<file path="config.mk">
export PLATFORM = asap7
export DESIGN_NAME = stress_tracker
export DESIGN_NICKNAME = d
export VERILOG_FILES = /design/src/rtl/stress_defs.sv /design/src/rtl/stress_sat_acc.sv /design/src/rtl/stress_tracker.sv
export SDC_FILE = /design/constraint.sdc
export NUM_CORES = 1
export LEC_CHECK = 0
export ABC_AREA = 1
export BUFFER_PORTS_ARGS = -buffer_cell BUFx2_ASAP7_75t_R
export CORE_MARGIN = 1.2
export CORE_UTILIZATION = 60
export CORNER = BC
export CTS_CLUSTER_SIZE = 40
export DETAILED_ROUTE_END_ITERATION = 7
export MAX_ROUTING_LAYER = M5
export PLACE_DENSITY = 0.82
export RECOVER_POWER = 50
export SLEW_MARGIN = 30
export SYNTH_ARGS = -nofsm -noshare
export SYNTH_HDL_FRONTEND = slang
export SYNTH_HIERARCHICAL = 1
export SYNTH_MINIMUM_KEEP_SIZE = 0
export SYNTH_SLANG_ARGS = --single-unit
</file>
<file path="constraint.sdc">
# times in ps, capacitances in fF
create_clock -name clk -period 445 [get_ports clk]
set_input_delay 44.5 -clock clk [delete_from_list [all_inputs] [get_ports clk]]
set_output_delay 44.5 -clock clk [all_outputs]
set_load 2 [all_outputs]
</file>
<file path="src/rtl/stress_defs.sv">
// Shared definitions for the stress-tracking controller family: FSM state
// encodings and the default classification thresholds.
package stress_defs;

    typedef enum logic [1:0] {
        ST_CALM     = 2'd0,
        ST_ALERT    = 2'd1,
        ST_STRESSED = 2'd2,
        ST_COOLDOWN = 2'd3
    } state_e;

    localparam logic [7:0] DEF_HI_THR     = 8'd192;
    localparam logic [7:0] DEF_LO_THR     = 8'd64;
    localparam logic [7:0] DEF_DECAY      = 8'd4;
    localparam logic [7:0] DEF_HOLD_TICKS = 8'd16;

    localparam logic [7:0] LEVEL_MAX  = 8'd255;
    localparam logic [7:0] EVENTS_MAX = 8'd255;

endpackage

</file>
<file path="src/rtl/stress_sat_acc.sv">
// Saturating accumulate/decay datapath: computes the next stress level from
// the current level, a halved stress sum and a decay amount. The arithmetic
// runs at 10-bit signed width so that simultaneous accumulate and decay
// clamp correctly at both 0 and 255.
module stress_sat_acc
    import stress_defs::*;
(
    input  logic [7:0] level,
    input  logic [7:0] sum_in,
    input  logic       sum_valid,
    input  logic       decay_tick,
    input  logic [7:0] decay,
    output logic [7:0] level_next
);

    logic signed [9:0] acc;
    logic        [9:0] half_sum;

    // Add the halved sum and/or subtract the decay, then clamp to 0..255.
    always_comb begin
        half_sum   = {2'b00, sum_in} >> 1;
        acc        = $signed({2'b00, level});
        level_next = level;
        if (sum_valid) begin
            acc = acc + $signed(half_sum);
        end
        if (decay_tick) begin
            acc = acc - $signed({2'b00, decay});
        end
        if (acc < 10'sd0) begin
            level_next = 8'd0;
        end else if (acc > 10'sd255) begin
            level_next = LEVEL_MAX;
        end else begin
            level_next = acc[7:0];
        end
    end

endmodule

</file>
<file path="src/rtl/stress_tracker.sv">
// Stress tracker: keeps a running stress level, classifies it with a
// four-state FSM, requests rocking while stressed and counts stress entries.
//
// Handshake: rock_req is a registered copy of (state == STRESSED). It stays
// high until the rocker samples rock_ack=1 on a rising edge while the FSM is
// STRESSED; that edge moves the FSM to COOLDOWN and drops rock_req. rock_ack
// in any other state has no effect.
module stress_tracker
    import stress_defs::*;
#(
    parameter logic [7:0] HI_THR     = DEF_HI_THR,
    parameter logic [7:0] LO_THR     = DEF_LO_THR,
    parameter logic [7:0] DECAY      = DEF_DECAY,
    parameter logic [7:0] HOLD_TICKS = DEF_HOLD_TICKS
) (
    input  logic       clk,
    input  logic       rst,
    input  logic [7:0] sum_in,
    input  logic       sum_valid,
    input  logic       decay_tick,
    input  logic       rock_ack,
    output logic [7:0] level,
    output logic [1:0] state,
    output logic       rock_req,
    output logic [7:0] events
);

    logic [7:0] level_q, level_d;
    state_e     state_q, state_d;
    logic       rock_req_q, rock_req_d;
    logic [7:0] hold_q, hold_d;
    logic [7:0] events_q, events_d;

    stress_sat_acc u_sat_acc (
        .level      (level_q),
        .sum_in     (sum_in),
        .sum_valid  (sum_valid),
        .decay_tick (decay_tick),
        .decay      (DECAY),
        .level_next (level_d)
    );

    // Next state, hold counter and event counter, all from registered level.
    always_comb begin
        state_d    = state_q;
        hold_d     = hold_q;
        events_d   = events_q;
        rock_req_d = 1'b0;
        unique case (state_q)
            ST_CALM: begin
                if (level_q >= HI_THR) begin
                    state_d = ST_STRESSED;
                end else if (level_q >= LO_THR) begin
                    state_d = ST_ALERT;
                end
            end
            ST_ALERT: begin
                if (level_q >= HI_THR) begin
                    state_d = ST_STRESSED;
                end else if (level_q < LO_THR) begin
                    state_d = ST_CALM;
                end
            end
            ST_STRESSED: begin
                if (rock_ack) begin
                    state_d = ST_COOLDOWN;
                    hold_d  = HOLD_TICKS;
                end
            end
            ST_COOLDOWN: begin
                if (hold_q == 8'd0) begin
                    if (level_q >= HI_THR) begin
                        state_d = ST_STRESSED;
                    end else if (level_q < LO_THR) begin
                        state_d = ST_CALM;
                    end else begin
                        state_d = ST_ALERT;
                    end
                end else if (decay_tick) begin
                    hold_d = hold_q - 8'd1;
                end
            end
            default: state_d = ST_CALM;
        endcase
        // Count every fresh entry into STRESSED, saturating at the top.
        if (state_d == ST_STRESSED && state_q != ST_STRESSED
            && events_q != EVENTS_MAX) begin
            events_d = events_q + 8'd1;
        end
        rock_req_d = (state_d == ST_STRESSED);
    end

    // State and datapath registers; reset abandons any request or cooldown.
    always_ff @(posedge clk or posedge rst) begin
        if (rst) begin
            level_q    <= 8'd0;
            state_q    <= ST_CALM;
            rock_req_q <= 1'b0;
            hold_q     <= 8'd0;
            events_q   <= 8'd0;
        end else begin
            level_q    <= level_d;
            state_q    <= state_d;
            rock_req_q <= rock_req_d;
            hold_q     <= hold_d;
            events_q   <= events_d;
        end
    end

    assign level    = level_q;
    assign state    = state_q;
    assign rock_req = rock_req_q;
    assign events   = events_q;

endmodule

</file>
## Yosys cells after proc, flatten, opt, wreduce, memory -nomap -nowiden

Cells that the tools add are included.

| word-level totals | value |
|---|---|
| register bits after elaboration | 27 |
| input port bits | 13 |
| output and inout bits | 19 |
| logic and storage cells | 46 |

| operators by class | value |
|---|---|
| add/subtract/negate cells | 4 |
| order comparisons | 5 |
| eq/ne operators | 9 |
| multiplexer cells | 17 |
| reductions and logical operators | 6 |

Operator list:

| kind | number |
|---|---|
| $mux W8 | 5 |
| $pmux W8 S2 | 1 |
| $mux W2 | 7 |
| $gt A10 B9 Y1 const B | 1 |
| $lt A10 B1 Y1 const B | 1 |
| $mux W10 | 1 |
| $sub A10 B4 Y10 const B | 1 |
| $add A8 B7 Y9 | 1 |
| $mux W9 | 1 |
| $add A8 B1 Y8 const B | 1 |
| $ge A8 B7 Y1 const B | 1 |
| $ge A8 B8 Y1 const B | 1 |
| $logic_not A8 Y1 | 1 |
| $lt A8 B7 Y1 const B | 1 |
| $ne A2 B2 Y1 const B | 4 |
| $ne A8 B8 Y1 const B | 1 |
| $pmux W2 S4 | 1 |
| $sub A8 B1 Y8 const B | 1 |
| $eq A2 B2 Y1 const B | 3 |
| $reduce_and A4 Y1 | 1 |
| $eq A2 B1 Y1 const B | 1 |
| $logic_and A1 B1 Y1 | 2 |
| $logic_not A2 Y1 | 1 |
| $reduce_bool A2 Y1 | 1 |
| $mux W1 | 1 |

## Logic depth before layout (Yosys ltp)

Gate-level depths: netlist of run 1.

| depth | value |
|---|---|
| depth in word-level cells | 8 |
| depth in mapped cells | 19 |
| mapped depth without buffers | 19 |

## Cells and area by module

Netlist of run 1, hierarchy kept.

Modules (own cells, without submodules):

| module | instances | cells an instance | area each (µm²) | seq. area each (µm²) |
|---|---|---|---|---|
| stress_tracker | 1 | 152 | 22.555 | 10.235 |
| stress_sat_acc | 1 | 184 | 18.342 | 0.000 |

## Least setup slack after synthesis of run 1

Ideal clock, no wire load.

| timing path | value |
|---|---|
| path kind | reg2reg |
| from | register level_q[0] (netlist: level[0]) |
| to | register level_q[4] (netlist: level[4]) |
| setup time | 15.3 ps |
| data arrival time | 344.5 ps |
| data required time | 429.7 ps |
| slack | 85.1 ps |
| stages on the path, launching flop included | 18 |
| path buffers | 0 |
| period minus slack after synthesis | 359.9 ps |
| path through | DFFASRHQNx1 -> INVx1 -> AND2x2 -> FAx1 -> INVx1 -> NAND3x1 -> AOI21x1 -> OA22x2 -> FAx1 -> AO21x1 -> NOR2x1 -> NOR2x1 -> INVx1 -> AOI21x1 -> NAND2x1 -> AOI21x1 -> NOR2x2 -> OAI21x1 |

| on the way | value |
|---|---|
| cells in the longest elaborated chain, start to end | 7 |
| elaborated cells between the ends (all ways) | 8 |
| those cells by class | 2 x add/sub; 2 x order compare; 4 x mux |

Ends and longest elaborated chain:

| element | line | RTL |
|---|---|---|
| from (decl) | stress_tracker.sv:28 | `logic [7:0] level_q, level_d;` |
| from (signal assigned) | stress_tracker.sv:102 | `level_q <= level_d;` |
| $add A8 B7 Y9 | stress_sat_acc.sv:25 | `acc = acc + $signed(half_sum);` |
| $mux W9 (*) | stress_sat_acc.sv:24 | `if (sum_valid) begin` |
| $sub A10 B4 Y10 | stress_sat_acc.sv:28 | `acc = acc - $signed({2'b00, decay});` |
| $mux W10 (*) | stress_sat_acc.sv:27 | `if (decay_tick) begin` |
| $gt A10 B9 Y1 | stress_sat_acc.sv:32 | `end else if (acc > 10'sd255) begin` |
| $mux W8 | stress_sat_acc.sv:32 |  |
| $mux W8 (*) | stress_sat_acc.sv:30 | `if (acc < 10'sd0) begin` |
| named net level_d[4] | stress_tracker.sv:28 |  |

Mark *: on every way through the listed nets, which the timed path passes. The rest lies on a longest branch.
A chain may end at the register's enable or synchronous reset.

## Worst setup path after layout of run 1

| timing path | value |
|---|---|
| from | register level_q[0] (netlist: level[0]) |
| to | register level_q[5] (netlist: level[5]) |

The elaborated chain is that of the path after synthesis.

==> results of run 1 <==
through the flow:
step | cells | power [mW]
6_report | 463 | 0.936
5_1_grt | 463 | 0.977
4_1_cts | 463 | 0.945
3_5_place_dp | 459 | 0.905
3_3_place_gp | 459 | 0.896
2_1_floorplan | 376 | 0.838
cells by family after synthesis:
logic type                 Yosys count  share of synthesized area (%)
and+or+nand+nor                    112                           28.8
AOI/OAI and AO/OA                  100                           27.2
buffers and inverters               73                           9.63
DFF                                 27                           25.0
xor gates and xnor gates            16                           6.31
adders and majority gates            6                           2.82
other                                2                          0.214
critical path: cells and delay by family, from the launching register on:
| family | cells | cell delay (ps) |
|---|---|---|
| fa+ha+maj | 2 | 52 |
| buf+inv | 3 | 56 |
| simple gates | 6 | 113 |
| compound gates | 6 | 103 |
| flops | 1 | 45 |
layout by cell type, fill, tap and decap left out, drive strengths merged:
cell | synthesis | final
TIELO | 1 | 14
OA21 | 5 | 5
OR2 | 1 | 1
AND3 | 3 | 3
NOR2 | 47 | 47
DFFASRHQN | 27 | 27
AO21 | 20 | 20
AO22 | 1 | 1
AOI21 | 39 | 39
XNOR2 | 4 | 4
OAI21 | 32 | 32
INV | 66 | 67
NOR3 | 9 | 9
AND2 | 8 | 8
FA | 5 | 5
NAND3 | 3 | 3
BUF | 7 | 33
TIEHI | 1 | 28
NAND2 | 40 | 40
MAJ | 1 | 1
OA22 | 1 | 1
OR4 | 1 | 1
AOI22 | 2 | 2
XOR2 | 12 | 12
per-layer routing:
layer | GRT usage (%) | wire length [µm]
M5 | 1.30 | 10
M2 | 17.3 | 262
M6 | - | 0
M7 | - | 0
M3 | 14.8 | 307
M4 | 1.76 | 44
where the power goes:
group | switching (mW) | internal [mW] | total (mW)
sequential | 0.0351 | 0.149 | 0.184
combinational | 0.430 | 0.280 | 0.710
clock | 0.0299 | 0.0110 | 0.0409
worst paths after layout:
check	depth (start not counted)	endpoint	slack, ps
max	17	level[5]	58
min	3	level[6]	30
max reg2reg	17	level[5]	58
min reg2reg	1	hold_q[5]	45
max in group asynchronous	2	events[5]	375
min in group asynchronous	2	level[1]	39
layout make-up:
class                      count  area (µm²)  share of cell area, %
inverter                      66        3.06                   6.67
clock buffer                   3       0.219                  0.476
tap                           60        1.75                   3.81
tie                           42        1.84                   4.00
multi-input combinational    234        26.5                   57.8
clock inverter                 1      0.0875                  0.191
timing repair buffer          30        2.19                   4.76
sequential                    27        10.2                   22.3
registers in the layout, summed over array words and instances (netlist names):
name      flops
level         8
state         2
events        8
hold_q        8
rock_req      1
==> run_results.csv, run 1 <==
group,metric,value,unit
setup_path,start_kind,"flop",
cts,cts_tree,"done",
logic_synthesis,seq_area_frac_synth,25.0,%
sta,period_minus_slack,387,ps
setup_path,crit-reg2reg-launch,"level[0]",
place,dp_hpwl,527,µm
cells_and_area,fin_nets,422,
die,num_io_pins,32,
sta,worst_pin_slew,169,ps
global_route,grt_use_total,9.45,%
run,max_cap_viol_count,0,
cts,cts_resized,0,
cts,cts_buffers,3,
setup_path,crit_slowest_cell,"DFFASRHQNx1",
logic_synthesis,yosysTopAreaCell,"DFFASRHQNx1",
cts,cts_setup_buffers,0,
drt,avgRoutedWirePerCell,1.35,µm
place,gp_congestion,0.611,
drt,first_pass_iters,4,
die,fp.dieW,10.7,µm
sta,holdWs,30.3,ps
cells_and_area,diodes,0,
logic_synthesis,synthArstFlopShare,100,%
logic_synthesis,synth_common_cells,"INVx1 (53), AOI21x1 (39), NOR2x1 (35)",
setup_path,critPathKind,"flop to flop",
cells_and_area,fin_area,45.9,µm²
sta,setup_viol,0,
die,num_rows,30,
setup_path,end_kind,"flop",
pwr,p_leak,23.6,nW
drt,wirelength,625,µm
pwr,vdd_drop_max,3.82,mV
drt,route.vias.total,2802,
logic_synthesis,synthTopCellsByArea,"DFFASRHQNx1 (25%), AOI21x1 (11%), OAI21x1 (9.1%), NOR2x1 (7.5%), NAND2x1 (7.1%)",
logic_synthesis,synth.most_common_cell,"INVx1",
global_route,gr-total-overflow,0,
global_route,grt_pass1_wl,1110,µm
worst_hold_path,hp-class,"primary input to flop",
global_route,grt_max_degree,28,
logic_synthesis,ys_seq_elements,27,
global_route,grt_pass1_vias,2602,
sta,hold_violations,0,
setup_path,crit_path_start,"level[0]",
sta,rsz0062_at_grt,"no",
cells_and_area,drive_above_1_share,22.8,%
drt,drc,0,
sta,fmax,2580,MHz
die,start_util,61.5,%
cells_and_area,n_fill_cell,382,
sta,fin_tns_setup,0,ps
logic_synthesis,synth_cell_types,32,
cts,clk_latency,40,ps
setup_path,critPathMaxStageDelay,45,ps
die,dieArea,114,µm²
logic_synthesis,synth_warnings,33,
cts,path_clk_slew,37,ps
cells_and_area,fin_util,69.0,%
cts,cts_hold_buf,0,
logic_synthesis,synth_area,40.9,µm²
place,dpl-instance-area,45.8,µm²
sta,fin_ws,57.9,ps
cts,clk_path_buf_depth,2,
drt,final_antenna_net_count,0,
pwr,powerDensity,20400,nW/µm²
logic_synthesis,synth_top_cell_area_share,25.0,%
worst_hold_path,hp-start,"decay_tick",
cts,cts.sinks,27,
logic_synthesis,synthFlopType,"DFFASRHQNx1",
setup_path,path_cells,"INVx1 -> AND2x2 -> FAx1 -> INVx1 -> NAND3x1 -> AOI21x1 -> OA22x2 -> FAx1 -> AO21x1 -> NOR2x1 -> NOR2x1 -> INVx1 -> AOI21x1 -> NAND2x1 -> AOI21x1 -> NOR2x2 -> OAI21x1",
drt,drt_iter0_markers,56,
setup_path,path_max_fanout,7,
setup_path,cp.arrival,412,ps
sta,skew,4.73,ps
run_status,outcome,"complete, no violations",
setup_path,cp.required,470,ps
logic_synthesis,syn_area_per_cell,0.122,µm²
cts,cts-root-buf,"BUFx2",
cells_and_area,area_growth,12.2,%
sta,slew_headroom,47.1,%
place,pre_cts_slack,59.8,ps
logic_synthesis,netlist_instances,336,
sta,post-route-period-util,87.0,%
sta,finalMaxSlewViolations,0,
drt,viasPerCell,6.05,
place,io_buffer_count,30,
cts,htree_levels,1,
die,fp.dieH,10.7,µm
die,coreArea,66.5,µm²
No activity file was read; power rests on OpenSTA's default activity.
==> run 2: changes to the inputs <==
==> constraint.sdc (replaced) <==
# times in ps, capacitances in fF
create_clock -name clk -period 445 [get_ports clk]
set_input_delay 0 -clock clk [delete_from_list [all_inputs] [get_ports clk]]
set_output_delay 0 -clock clk [all_outputs]
set_load 2 [all_outputs]
==> run_results.csv, run 2 (same netlist as run 1, synthesis figures left out) <==
group,metric,value,unit
run_status,outcome,"complete, no violations",
die,start_util,61.5,%
setup_path,critPathKind,"flop to flop",
place,gp_congestion,0.606,
cells_and_area,fin_nets,426,
sta,post-route-period-util,86.5,%
drt,drt_iter0_markers,34,
drt,route.vias.total,2834,
drt,wirelength,647,µm
global_route,grt_pass1_vias,2689,
place,dp.cells,459,
place,dp_hpwl,541,µm
drt,drc,0,
setup_path,cp.arrival,411,ps
die,num_rows,30,
worst_hold_path,hp-class,"primary input to flop",
sta,period_minus_slack,385,ps
sta,skew,5.19,ps
drt,avgRoutedWirePerCell,1.39,µm
cells_and_area,n_fill_cell,409,
cells_and_area,fin_cells,467,
die,coreArea,66.5,µm²
sta,fmax,2600,MHz
sta,hold_violations,0,
die,num_io_pins,32,
run,max_cap_viol_count,0,
setup_path,path_max_fanout,7,
global_route,gr-total-overflow,0,
setup_path,end_kind,"flop",
pwr,powerDensity,20300,nW/µm²
drt,viasPerCell,6.07,
place,io_buffer_count,30,
setup_path,cp.required,471,ps
cts,cts_tree,"done",
sta,fin_ws,59.9,ps
cts,cts_resized,0,
sta,setup_viol,0,
sta,finalMaxSlewViolations,0,
cts,cts.sinks,27,
cells_and_area,diodes,0,
cts,path_clk_slew,37,ps
drt,first_pass_iters,4,
cells_and_area,final_common_cell,"INVx1",
cts,cts_hold_buf,4,
cts,htree_levels,1,
place,pre_cts_slack,66.4,ps
cts,cts_setup_buffers,0,
cts,clk_latency,41,ps
cells_and_area,final_cell_mix,"INVx1 (58), AOI21x1 (39), BUFx2 (37)",
sta,fin_tns_setup,0,ps
global_route,grt_use_total,9.71,%
die,fp.dieH,10.7,µm
setup_path,start_kind,"flop",
sta,slew_headroom,49.5,%
cells_and_area,drive_above_1_share,23.6,%
cells_and_area,regArea,10.2,µm²
drt,final_antenna_net_count,0,
die,dieArea,114,µm²
sta,worst_pin_slew,162,ps
pwr,p_leak,23.8,nW
global_route,grt_pass1_wl,1140,µm
cts,cts-root-buf,"BUFx2",
cts,cts_buffers,3,
cells_and_area,multi_input_area,26.6,µm²
sta,rsz0062_at_grt,"no",
die,fp.dieW,10.7,µm
global_route,grt_max_degree,28,
cells_and_area,area_growth,13.1,%
pwr,vdd_drop_max,3.51,mV
cts,clk_path_buf_depth,2,
[run 2: cell count changes in the layout (fill, tap and decap cells not counted), sizes merged]
cell and change:
BUF +4
[run 2: worst max-delay path, stage by stage, from the launching register on]
cell and delay, ps:
DFFASRHQNx1 45, INVx1 26, FAx1 34, INVx1 21
NAND3x1 20, AOI21x1 12, OA22x2 23, FAx1 27
AO21x1 22, NOR2x1 19, NOR2x1 21, INVx1 19
AOI21x1 18, NAND2x1 9, AOI21x1 16, NOR2x2 21
OAI21x1 13
[run 2: power by group]
group	internal (mW)	switching, mW
Sequential	0.149	0.0362
Clock	0.0109	0.0297
Combinational	0.282	0.432
Total	0.442	0.498
[run 2: routing by layer]
layer | GRT usage [%] | share of wire, % | up-vias | wire, µm
M7 | - | 0 | - | 0
M3 | 15.9 | 51 | 120 | 332
M5 | 0.893 | 1.9 | 0 | 12
M1 | - | - | 1142 | -
M6 | - | 0 | 0 | 0
M4 | 1.72 | 7.0 | 18 | 45
M2 | 17.4 | 40 | 1554 | 256
[run 2: metrics by stage]
| stage | util, % | hold slack (ps) | instance area (µm²) | power [mW] |
|---|---|---|---|---|
| 6_report | 69.6 | 1.31 | 46.3 | 0.940 |
| 5_1_grt | 69.6 | 1.70 | 46.3 | 0.981 |
| 2_1_floorplan | - | 18.9 | 42.6 | 0.838 |
| 4_1_cts | 69.7 | 1.55 | 46.4 | 0.946 |
| 3_5_place_dp | 68.8 | 31.3 | 45.8 | 0.906 |
| 3_3_place_gp | 68.8 | 31.5 | 45.8 | 0.896 |
[run 2: worst paths after layout]
path                            from        end  slack (ps)  depth (start not counted)
min reg2reg                hold_q[5]  hold_q[5]          46                          1
min in group asynchronous        rst   level[0]           7                          3
max reg2reg                 level[1]   level[5]          60                         16
max in group asynchronous        rst  events[2]         409                          3
max                         level[1]   level[5]          60                         16
min                         rock_ack  hold_q[1]           1                          4
[run 2: area by class of cell]
type / instances / area share [%]
tie: 42 / 3.97
clock inverter: 1 / 0.189
clock buffer: 3 / 0.473
multi-input combinational: 234 / 57.6
tap: 60 / 3.78
timing repair buffer: 34 / 5.36
sequential: 27 / 22.1
inverter: 66 / 6.52
